<file path="src/rtl/serial_adder_pkg.sv">
//==============================================================================
// Module      : serial_adder_pkg
// Description : Shared types and constants for the bit-serial adder controller
//               (state encoding, default operand width, counter width helper).
// Revision    : 1.0 - initial release
//==============================================================================
`default_nettype none

package serial_adder_pkg;

  // Default operand/sum width
  localparam int unsigned c_DEFAULT_WIDTH = 8;

  // Controller states
  typedef enum logic [1:0] {
    IDLE = 2'd0,
    RUN  = 2'd1,
    DONE = 2'd2
  } state_t;

  // Bit counter width; never narrower than one bit
  function automatic int unsigned cnt_width(input int unsigned width);
    return (width < 2) ? 1 : $clog2(width);
  endfunction

endpackage

`default_nettype wire

</file>
<file path="src/rtl/fa_cell.sv">
//==============================================================================
// Module      : fa_cell
// Description : Purely combinational 1-bit full adder, the single arithmetic
//               cell reused on every cycle by the serial adder controller.
// Revision    : 1.0 - initial release
//==============================================================================
`default_nettype none

module fa_cell (
  input  logic a,
  input  logic b,
  input  logic ci,
  output logic so,
  output logic co
);

  // Sum and majority carry
  assign so = a ^ b ^ ci;
  assign co = (a & b) | (a & ci) | (b & ci);

endmodule

`default_nettype wire

</file>
<file path="src/rtl/serial_adder_ctrl.sv">
//==============================================================================
// Module      : serial_adder_ctrl
// Description : Bit-serial adder controller. Adds two WIDTH-bit operands plus
//               carry-in over WIDTH cycles, LSB first, through one fa_cell.
//               Optional macro SERIAL_ADD_OVF_EN adds the signed overflow
//               output ovf.
// Revision    : 1.0 - initial release
//==============================================================================
`default_nettype none

module serial_adder_ctrl
  import serial_adder_pkg::*;
#(
  parameter int unsigned WIDTH = c_DEFAULT_WIDTH,
  parameter int unsigned CNT_W = cnt_width(WIDTH)
) (
  input  logic             clk,
  input  logic             rst,
  input  logic             start,
  input  logic [WIDTH-1:0] a,
  input  logic [WIDTH-1:0] b,
  input  logic             ci,
  output logic             busy,
  output logic             done,
  output logic [WIDTH-1:0] so,
  output logic             co
`ifdef SERIAL_ADD_OVF_EN
  ,
  output logic             ovf
`endif
);

  localparam logic [CNT_W-1:0] c_LAST = CNT_W'(WIDTH - 1);

  state_t           r_state;
  state_t           w_state_nxt;
  logic [WIDTH-1:0] r_sa;
  logic [WIDTH-1:0] r_sb;
  logic [WIDTH-1:0] r_so;
  logic             r_carry;
  logic             r_co;
  logic [CNT_W-1:0] r_cnt;
  logic             w_s;
  logic             w_c;
  logic             w_last;

  // The one shared full-adder cell, fed from the operand LSBs
  fa_cell u_fa_cell (
    .a  (r_sa[0]),
    .b  (r_sb[0]),
    .ci (r_carry),
    .so (w_s),
    .co (w_c)
  );

  // Current edge handles the operand MSB
  assign w_last = (r_cnt == c_LAST);

  // State register
  always_ff @(posedge clk or posedge rst) begin
    if (rst) r_state <= IDLE;
    else     r_state <= w_state_nxt;
  end

  // Next-state and handshake decode
  always_comb begin
    w_state_nxt = r_state;
    busy        = 1'b0;
    done        = 1'b0;
    case (r_state)
      IDLE: if (start) w_state_nxt = RUN;
      RUN: begin
        busy = 1'b1;
        if (w_last) w_state_nxt = DONE;
      end
      DONE: begin
        done        = 1'b1;
        w_state_nxt = IDLE;
      end
      default: w_state_nxt = IDLE;
    endcase
  end

  // Operand capture, LSB-first shifting, carry chain and result registers
  always_ff @(posedge clk or posedge rst) begin
    if (rst) begin
      r_sa    <= '0;
      r_sb    <= '0;
      r_so    <= '0;
      r_carry <= 1'b0;
      r_co    <= 1'b0;
      r_cnt   <= '0;
    end else begin
      case (r_state)
        IDLE: if (start) begin
          r_sa    <= a;
          r_sb    <= b;
          r_carry <= ci;
          r_cnt   <= '0;
          r_so    <= '0;
          r_co    <= 1'b0;
        end
        RUN: begin
          r_sa    <= {1'b0, r_sa[WIDTH-1:1]};
          r_sb    <= {1'b0, r_sb[WIDTH-1:1]};
          r_so    <= {w_s, r_so[WIDTH-1:1]};
          r_carry <= w_c;
          r_cnt   <= r_cnt + CNT_W'(1);
          if (w_last) r_co <= w_c;
        end
        default: ;
      endcase
    end
  end

`ifdef SERIAL_ADD_OVF_EN
  logic r_ovf;

  // Signed overflow: carry into the MSB (carry register) versus carry out
  always_ff @(posedge clk or posedge rst) begin
    if (rst) begin
      r_ovf <= 1'b0;
    end else if (r_state == IDLE && start) begin
      r_ovf <= 1'b0;
    end else if (r_state == RUN && w_last) begin
      r_ovf <= r_carry ^ w_c;
    end
  end

  assign ovf = r_ovf;
`endif

  assign so = r_so;
  assign co = r_co;

endmodule

`default_nettype wire
</file>
<file path="config.mk">
export PLATFORM = ihp-sg13g2
export DESIGN_NAME = serial_adder_ctrl
export DESIGN_NICKNAME = d
export VERILOG_FILES = /design/src/rtl/serial_adder_pkg.sv /design/src/rtl/fa_cell.sv /design/src/rtl/serial_adder_ctrl.sv
export SDC_FILE = /design/constraint.sdc
export NUM_CORES = 1
export LEC_CHECK = 0
export BUFFER_PORTS_ARGS = -buffer_cell sg13g2_buf_1
export CORE_MARGIN = 20
export CORE_UTILIZATION = 55
export CTS_CLUSTER_DIAMETER = 60
export DETAILED_ROUTE_END_ITERATION = 10
export PLACE_DENSITY = 0.77
export SYNTH_ARGS = -nofsm -noshare
export SYNTH_HDL_FRONTEND = slang
export SYNTH_SLANG_ARGS = --single-unit
export TNS_END_PERCENT = 10
</file>
<file path="constraint.sdc">
create_clock -name clk -period 2.02 [get_ports clk]
set_clock_uncertainty 0.15 [all_clocks]
set_input_delay 0.101 -clock clk [delete_from_list [all_inputs] [get_ports clk]]
set_output_delay 0.101 -clock clk [all_outputs]
set_load 0.005 [all_outputs]
</file>
======== Word level (Yosys, flattened, before mapping) ========
Cells that the tools add are included.
storage, ports and cells
  output and inout bits ................... 11
  bits in registers ....................... 31
  logic and storage cells ................. 43
  input bits .............................. 20
cells by class
  bitwise logic cells ..................... 7
  mux-type cells .......................... 18
  equal/unequal tests ..................... 5
  reduce and logical (&&, ||, !) cells .... 5
  add/sub/neg operators ................... 1
operators with widths
  cell                 number
  $pmux 8 s2           3
  $mux 8               3
  $pmux 3 s2           1
  $mux 1               5
  $mux 2               2
  $ne 2x2->1 const B   2
  $pmux 1 s2           2
  $pmux 2 s2           1
  $reduce_and 2->1     2
  $add 3x1->3 const B  1
  $and 1x1->1          3
  $eq 3x3->1 const B   1
  $mux 3               1
  $reduce_and 3->1     1
  $eq 2x1->1 const B   1
  $eq 2x2->1 const B   1
  $logic_not 2->1      1
  $or 1x1->1           2
  $reduce_bool 2->1    1
  $xor 1x1->1          2

======== Depth between registers and ports, before layout ========
Gate-level depths: netlist of run 1.
  depth after elaboration ................. 5
  depth in mapped cells ................... 7
  mapped depth without buffers ............ 4

======== Hierarchy ========
From an unflattened synthesis of run 1, not the netlist that was laid out.
second synthesis, totals
  cells, all modules ...................... 118
  area total of the unflattened synthesis .. 2563.3 sq um
modules (own cells, without submodules)
  module             area an instance (sq um)  cells an instance  instances  seq. area each (sq um)
  serial_adder_ctrl  2510.7                    113                1          1518.7
  fa_cell            52.6                      5                  1          0.0

======== Least setup slack after synthesis of run 1 ========
No wires, ideal clock.
  path type ............................... register to register
  from .................................... register r_state[0]
  to ...................................... register r_sa[7]
  period minus slack after synthesis ...... 973 ps
  arrival time ............................ 704 ps
  library setup time ...................... 118 ps
  required time ........................... 1752 ps
  slack ................................... 1047 ps
  cell stages (with the launch flop) ...... 8
  buffers on the path ..................... 3
  path through ............................ dfrbpq_1 -> buf_16 -> nor2_2 -> or2_1 -> buf_8 -> buf_16 -> a22oi_1 -> inv_1
on the way
  longest elaborated chain between the ends .. 3
  elaborated cells between the ends (all ways) .. 6
  classes of those cells .................. eq/ne: 2; mux: 1; reduce/logical: 3
RTL lines
  element                                                    line                      source
  start, declared                                            serial_adder_ctrl.sv:35   state_t r_state;
  start signal, assigned                                     serial_adder_ctrl.sv:62   else r_state <= w_state_nxt;
  $eq 2x1->1 or $logic_not 2->1 (tied branches)              serial_adder_ctrl.sv:94   case (r_state)
  $reduce_bool 2->1 (no line) or $ne 2x2->1 (tied branches)  -
  $reduce_and 2->1 (no line)                                 -
  end signal, assigned                                       serial_adder_ctrl.sv:104  r_sa <= {1'b0, r_sa[WIDTH-1:1]};
  end, declared                                              serial_adder_ctrl.sv:37   logic [WIDTH-1:0] r_sa;
Several ways; a longest one is shown, not always the timed one.
A chain may end at the register's enable or synchronous reset.

======== Worst setup path in the final report of run 1 ========
  from .................................... register r_state[1]
  to ...................................... output port busy
on the way
  longest elaborated chain between the ends .. 2
RTL lines
  element        line                     source
  $eq 2x1->1     serial_adder_ctrl.sv:70  case (r_state)
  $mux 1         serial_adder_ctrl.sv:70
  end, declared  serial_adder_ctrl.sv:23  output logic busy,
No other way between the ends.

==> flow_summary.yaml, run 1 <==
status:
  outcome: "finished, final reports clean"
pwr:
  p_int_w: 0.00161
  p_switching_w: 0.000566
  leakagePower_nw: 119
  clkPwrFrac: 0.139
  ir_worst_vdd_mv: 5.88
  p_sw_frac: 0.260
  combPwrFrac: 0.265
  power_density_mw_per_mm2: 674
  power_w: 0.00218
  p_seq_frac: 0.596
detailed_routing:
  first_iter_violations: 73
  routed_wirelength_mm: 4.88
  drt-metal2-wl_mm: 2.82
  route.metal3.wl_mm: 1.93
  dr.pass1.iters: 4
  vias: 1249
  wl_per_cell_um: 22.7
  antenna_left: 0
  vias_per_cell: 5.81
  drcViolationCount: 0
  routed-wl-metal4_um: 133
cells_and_area:
  layout_common_cells: "buf_1 (47), dfrbpq_1 (31), o21ai_1 (19), nand2_1 (18), a21oi_1 (17)"
  area_delta_synth_final_pct: 15.2
  drive_gt1_frac: 0.0558
  diodes: 0
  layout_commonest_cell: "buf_1"
  fin_nets: 236
  fill_cells: 239
floorplan:
  die_w_um: 111
  rows: 18
  tapCellCount: 0
  die_h_um: 111
  initial_core_util: 0.580
  io_pins: 31
  die_area_mm2: 0.0124
  core_mm2: 0.00483
setup_path:
  critPathRequiredTime_ns: 1.77
  reg2reg_from: "r_state[1]"
  endpoint_kind: "primary output"
  cp_max_fo: 8
  r2r_slack_ns: 0.71
  cp.arrival_ns: 1.15
  r2r_cells: 6
  rr_endpoint: "r_sa[5]"
  worstSetupPathType: "flop to primary output"
  start_kind: "flop"
placed_design:
  port_buffers: 30
  routabilityCongestion: 0.507
  hpwlAfterDp_mm: 3.55
synth:
  avgSynthCellArea_um2: 18.2
  yosys.cell_types.count: 22
  syn_area_mm2: 0.00280
  synth_cells: 154
  synth.net_count: 174
  ys_seq_elements: 31
  yosys_warnings: 1
  ys_seq_area_frac: 0.542
timing:
  timing.final.hold_violations: 0
  fin_crit_sh: 0.695
  rsz0062_at_grt: "no"
  slew_headroom: 0.906
  finalSetupViolCount: 0
  fin_crit_ns: 1.40
  drv_fanout: 0
  maxSlewViolCount: 0
  max_freq_ghz: 0.713
  tightest_slew_ns: 0.237
  final.setup.tns_ns: 0
global_route:
  grt_pass1_vias: 1238
  antenna_found_initial: 0
  use_metal2: 0.169
  grtUsagemetal4: 0
  grt_use_metal3: 0.0803
  grt_pass1_wl_mm: 7.97
  grt-ovfl-total: 0
  grt_max_degree: 9
  top_usage_layer: "Metal2"
  grt_usage: 0.0592
job:
  drv_cap: 0
clock_network:
  cts-resized-gates: 0
  cts.clk_slew.worst_paths_ns: 0.04
  cts.sinks: 31
  cts_tree: "done"
  cts_max_level: 3
  worstSkewPairLatency_ns: 0.21
  cts_made_buffers: 9
  clockRootBuffer: "buf_4"
  clockBufferDepth: 2
worst_hold_path:
  hold_class: "input pin to flop"
  hp-start: "a[5]"
  hold_depth: 4
  holdPathEnd: "r_sa[5]"
critical path, stage by stage (launching register included):
cell	delay [ns]
dfrbpq_1	0.19
buf_1	0.12
nand2b_2	0.16
inv_4	0.05
buf_1	0.12
buf_1	0.17
buf_1	0.12
cell type report:
type	instances	area, µm²	share of cell area
clock inverter	1	5.44	0.00169
sequential	31	1520	0.470
multi-input combinational	97	911	0.282
timing repair buffer	61	570	0.177
clock buffer	9	131	0.0405
inverter	16	92.5	0.0287
metal layers:
layer	share of wire	vias to the layer above
Metal1	-	660
Metal2	0.58	557
Metal3	0.40	32
Metal4	0.027	0
Metal5	0	-
power groups by stage:
stage | clock, W | combinational, W | sequential [W]
after CTS | 0.000311 | 0.000574 | 0.00130
after global placement | 0 | 0.000530 | 0.00130
final | 0.000302 | 0.000576 | 0.00130
after detailed placement | 0 | 0.000553 | 0.00131
after floorplan | 0 | 0.000562 | 0.00128
after global routing | 0.000331 | 0.000656 | 0.00132
cell usage after synthesis (all sizes together):
cell type / number / area share
dfrbpq: 31 / 0.54
o21ai: 19 / 0.062
nand2: 18 / 0.047
a21oi: 17 / 0.055
inv: 16 / 0.033
and2: 15 / 0.049
a22oi: 12 / 0.046
buf: 10 / 0.10
nor2: 4 / 0.012
mux2: 2 / 0.013
xnor2: 2 / 0.010
a21o: 1 / 0.0045
and3: 1 / 0.0045
nand2b: 1 / 0.0052
nand3: 1 / 0.0032
nand3b: 1 / 0.0045
nor2b: 1 / 0.0032
nor3: 1 / 0.0032
or2: 1 / 0.0032
cell families (layout without fill, tap and decap cells):
logic type,count (synthesis),in the layout,share of synthesized area
buffers and inverters,26,87,0.133
XOR/XNOR,2,2,0.0104
multiplexers,2,2,0.0130
flip-flops,31,31,0.542
AND/OR/NAND/NOR,44,44,0.134
AO/OA/AOI/OAI,49,49,0.168
through the flow:
stage	instance area, µm²	hold slack [ns]	worst slack (ns)	utilization	std cells
5_1_grt	3230	0.00146	0.502	0.668	215
3_5_place_dp	2860	0.128	0.754	0.592	191
2_1_floorplan	2800	0.0618	1.02	-	154
3_3_place_gp	2860	0.124	0.808	0.592	191
4_1_cts	3230	0.00156	0.603	0.668	215
6_report	3230	0.0112	0.617	0.668	215
sequential cells by signal (all words and copies together) (netlist names):
register / cells
so: 8
r_state: 2
co: 1
r_sb: 8
r_carry: 1
r_sa: 8
r_cnt: 3
worst max path at each step:
stage                from      end  cells after the start
2_1_floorplan         rst       co                      1
3_3_place_gp   r_state[1]  r_sa[5]                      6
3_5_place_dp   r_state[1]  r_sa[5]                      6
4_1_cts        r_state[1]     busy                      6
5_1_grt        r_state[1]     busy                      6
6_report       r_state[1]     busy                      6
timing repair:
action / in CTS / in global routing
hold buffers: 14 / 0
hold endpoints to repair: 14 / 0
setup buffers: 0 / 0
Note: power is estimated with default switching activity, not from simulation.
==> run 2, diff against run 1 <==
ABC_AREA = 1   (was not set)
clock period = 1.3 ns   (was 2.02 ns; I/O delays follow)
==> run 2 against run 1 <==
Setup slack lost 0.52 ns. Sequential share of layout area decreased by 1.6 points. Core utilization up 7.5 points. Power grew 68%. Clock power is 54% higher.
==> flow_summary.yaml, run 2 <==
status:
  outcome: "finished, final reports clean"
synth:
  yosys.cell_types.count: 16
  synth_area_leaders: "dfrbpq_1 (55%), a21oi_1 (10%), nand2_1 (6.1%), buf_8 (6.0%), nor2b_1 (5.0%)"
  synth.net_count: 185
  yosys_most_used_dff: "dfrbpq_1"
  syn_area_mm2: 0.00275
  ys_seq_elements: 31
  synth_top_cell_area_share: 0.553
  yosys.area.top_type: "dfrbpq_1"
  synth_common_cells: "a21oi_1 (31), dfrbpq_1 (31), nand2_1 (23)"
  ys_seq_area_frac: 0.553
  synth_cells: 165
  yosys_warnings: 1
  avgSynthCellArea_um2: 16.6
placed_design:
  place_ws_ns: 0.194
  dp_cells: 204
  port_buffers: 30
  routabilityCongestion: 0.473
  hpwlAfterDp_mm: 3.63
detailed_routing:
  routed_wirelength_mm: 4.97
  dr.pass1.iters: 4
  first_iter_violations: 58
  vias: 1268
  wl_per_cell_um: 21.4
  antenna_left: 0
  vias_per_cell: 5.47
  drcViolationCount: 0
pwr:
  ir_worst_vdd_mv: 8.74
  leakagePower_nw: 96.7
  p_switching_w: 0.00101
  combPwrFrac: 0.303
  p_seq_frac: 0.569
  clkPwrFrac: 0.128
  power_density_mw_per_mm2: 1090
  p_sw_frac: 0.276
  p_int_w: 0.00265
setup_path:
  critPathRequiredTime_ns: 1.24
  endpoint_kind: "flop"
  cp.arrival_ns: 1.15
  start_kind: "input pin"
  cp_max_fo: 8
  worstSetupPathType: "input pin to flop"
clock_network:
  cts_made_buffers: 9
  cts.sinks: 31
  clockRootBuffer: "buf_4"
  cts_tree: "done"
  postCtsSetupBuffers: 0
  cts.clk_slew.worst_paths_ns: 0.04
  worstSkewPairLatency_ns: 0.22
  clockBufferDepth: 2
  cts_max_level: 3
global_route:
  grt_usage: 0.0603
  grt-ovfl-total: 0
  antenna_found_initial: 0
  grt_pass1_wl_mm: 7.94
  grt_max_degree: 9
  grt_pass1_vias: 1272
floorplan:
  tapCellCount: 0
  core_mm2: 0.00450
  initial_core_util: 0.610
  die_h_um: 111
  die_area_mm2: 0.0122
  rows: 17
  die_w_um: 111
  io_pins: 31
timing:
  final.setup.tns_ns: 0
  fin_ws_ns: 0.0920
  timing.final.hold_violations: 0
  maxSlewViolCount: 0
  rsz0062_at_grt: "no"
  max_freq_ghz: 0.828
  tightest_slew_ns: 0.314
  finalSetupViolCount: 0
  drv_fanout: 0
  slew_headroom: 0.875
  fin_crit_ns: 1.21
  fin_crit_sh: 0.929
cells_and_area:
  fin_cells: 232
  fill_cells: 197
  final-seq-area_mm2: 0.00152
  fin_nets: 253
  drive_gt1_frac: 0.0776
  area_delta_synth_final_pct: 21.7
  diodes: 0
  layout_common_cells: "buf_1 (44), a21oi_1 (31), dfrbpq_1 (31), nand2_1 (23), dlygate4sd3_1 (18)"
  layout_commonest_cell: "buf_1"
  multi_input_area_um2: 925
job:
  drv_cap: 0
worst_hold_path:
  hold_class: "input pin to async pin"
-- run 2: cell types whose count changed in the layout (fill, tap and decap cells not counted), moves of 4 or more --
cell / previous run / this run
dlygate4sd3_1: 14 / 18
nand2_1: 18 / 23
and2_1: 15 / 0
nor2b_1: 1 / 15
a21oi_1: 17 / 31
o21ai_1: 19 / 14
a22oi_1: 12 / 0
nor2_1: 3 / 17
-- run 2: path summary, 6_finish.rpt --
| check | startpoint | endpoint | slack [ns] | cells past startpoint |
|---|---|---|---|---|
| setup reg to reg | r_state[0] | r_sb[5] | 0.17 | 5 |
| hold / removal | rst | r_cnt[0] | 0.02 | 2 |
| max in group asynchronous | rst | r_sb[3] | 0.72 | 3 |
| setup / recovery | start | r_sb[5] | 0.09 | 7 |
| hold reg to reg | r_cnt[2] | r_cnt[2] | 0.14 | 2 |
| min in group clk | r_cnt[2] | r_cnt[2] | 0.14 | 2 |
-- run 2: layer usage --
metal | wire length (µm) | up-vias | track usage
Metal3 | 1890 | 26 | 0.0800
Metal4 | 128 | 0 | 0
Metal2 | 2950 | 551 | 0.174
Metal5 | 0 | - | 0
Metal1 | - | 691 | -
-- run 2: power by group through the flow --
stage | Clock [W] | Sequential, W | Combinational, W
after floorplan | 0 | 0.00205 | 0.000964
after global placement | 0 | 0.00207 | 0.00102
after detailed placement | 0 | 0.00209 | 0.00106
after CTS | 0.000475 | 0.00208 | 0.00111
after global routing | 0.000514 | 0.00211 | 0.00126
final | 0.000466 | 0.00208 | 0.00111
-- run 2: logic make-up after synthesis --
kind of cell    Yosys count  synth area share
simple gates             64             0.188
compound gates           45             0.149
buf+inv                  25             0.110
flops                    31             0.553
-- run 2: repair_timing --
item	CTS	global route
hold buffers	18	0
resized for setup	0	0
endpoints found under the hold margin	18	0
-- run 2: worst max-delay path, cell delays in order --
cell and delay [ns]:
dlygate4sd3_1 0.36, buf_1 0.09, o21ai_1 0.27, inv_8 0.07
buf_1 0.15, nor2_1 0.09, a21oi_1 0.05
-- run 2: final cells by class --
class                   count  share of cell area
inverters                  17              0.0369
clock inverters             1             0.00163
multi-input cells         109               0.277
flip-flops and latches     31               0.454
clock buffers               9              0.0391
repair buffers             65               0.192
-- run 2: stage by stage --
step | hold WS, ns | area [µm²] | utilization | power (W)
floorplan | 0.0143 | 2750 | - | 0.00301
global placement | 0.0891 | 2910 | 0.647 | 0.00309
detailed placement | 0.0942 | 2910 | 0.647 | 0.00316
CTS | 0.0292 | 3340 | 0.743 | 0.00366
global route | 0.0448 | 3340 | 0.743 | 0.00388
finish | 0.0229 | 3340 | 0.743 | 0.00365
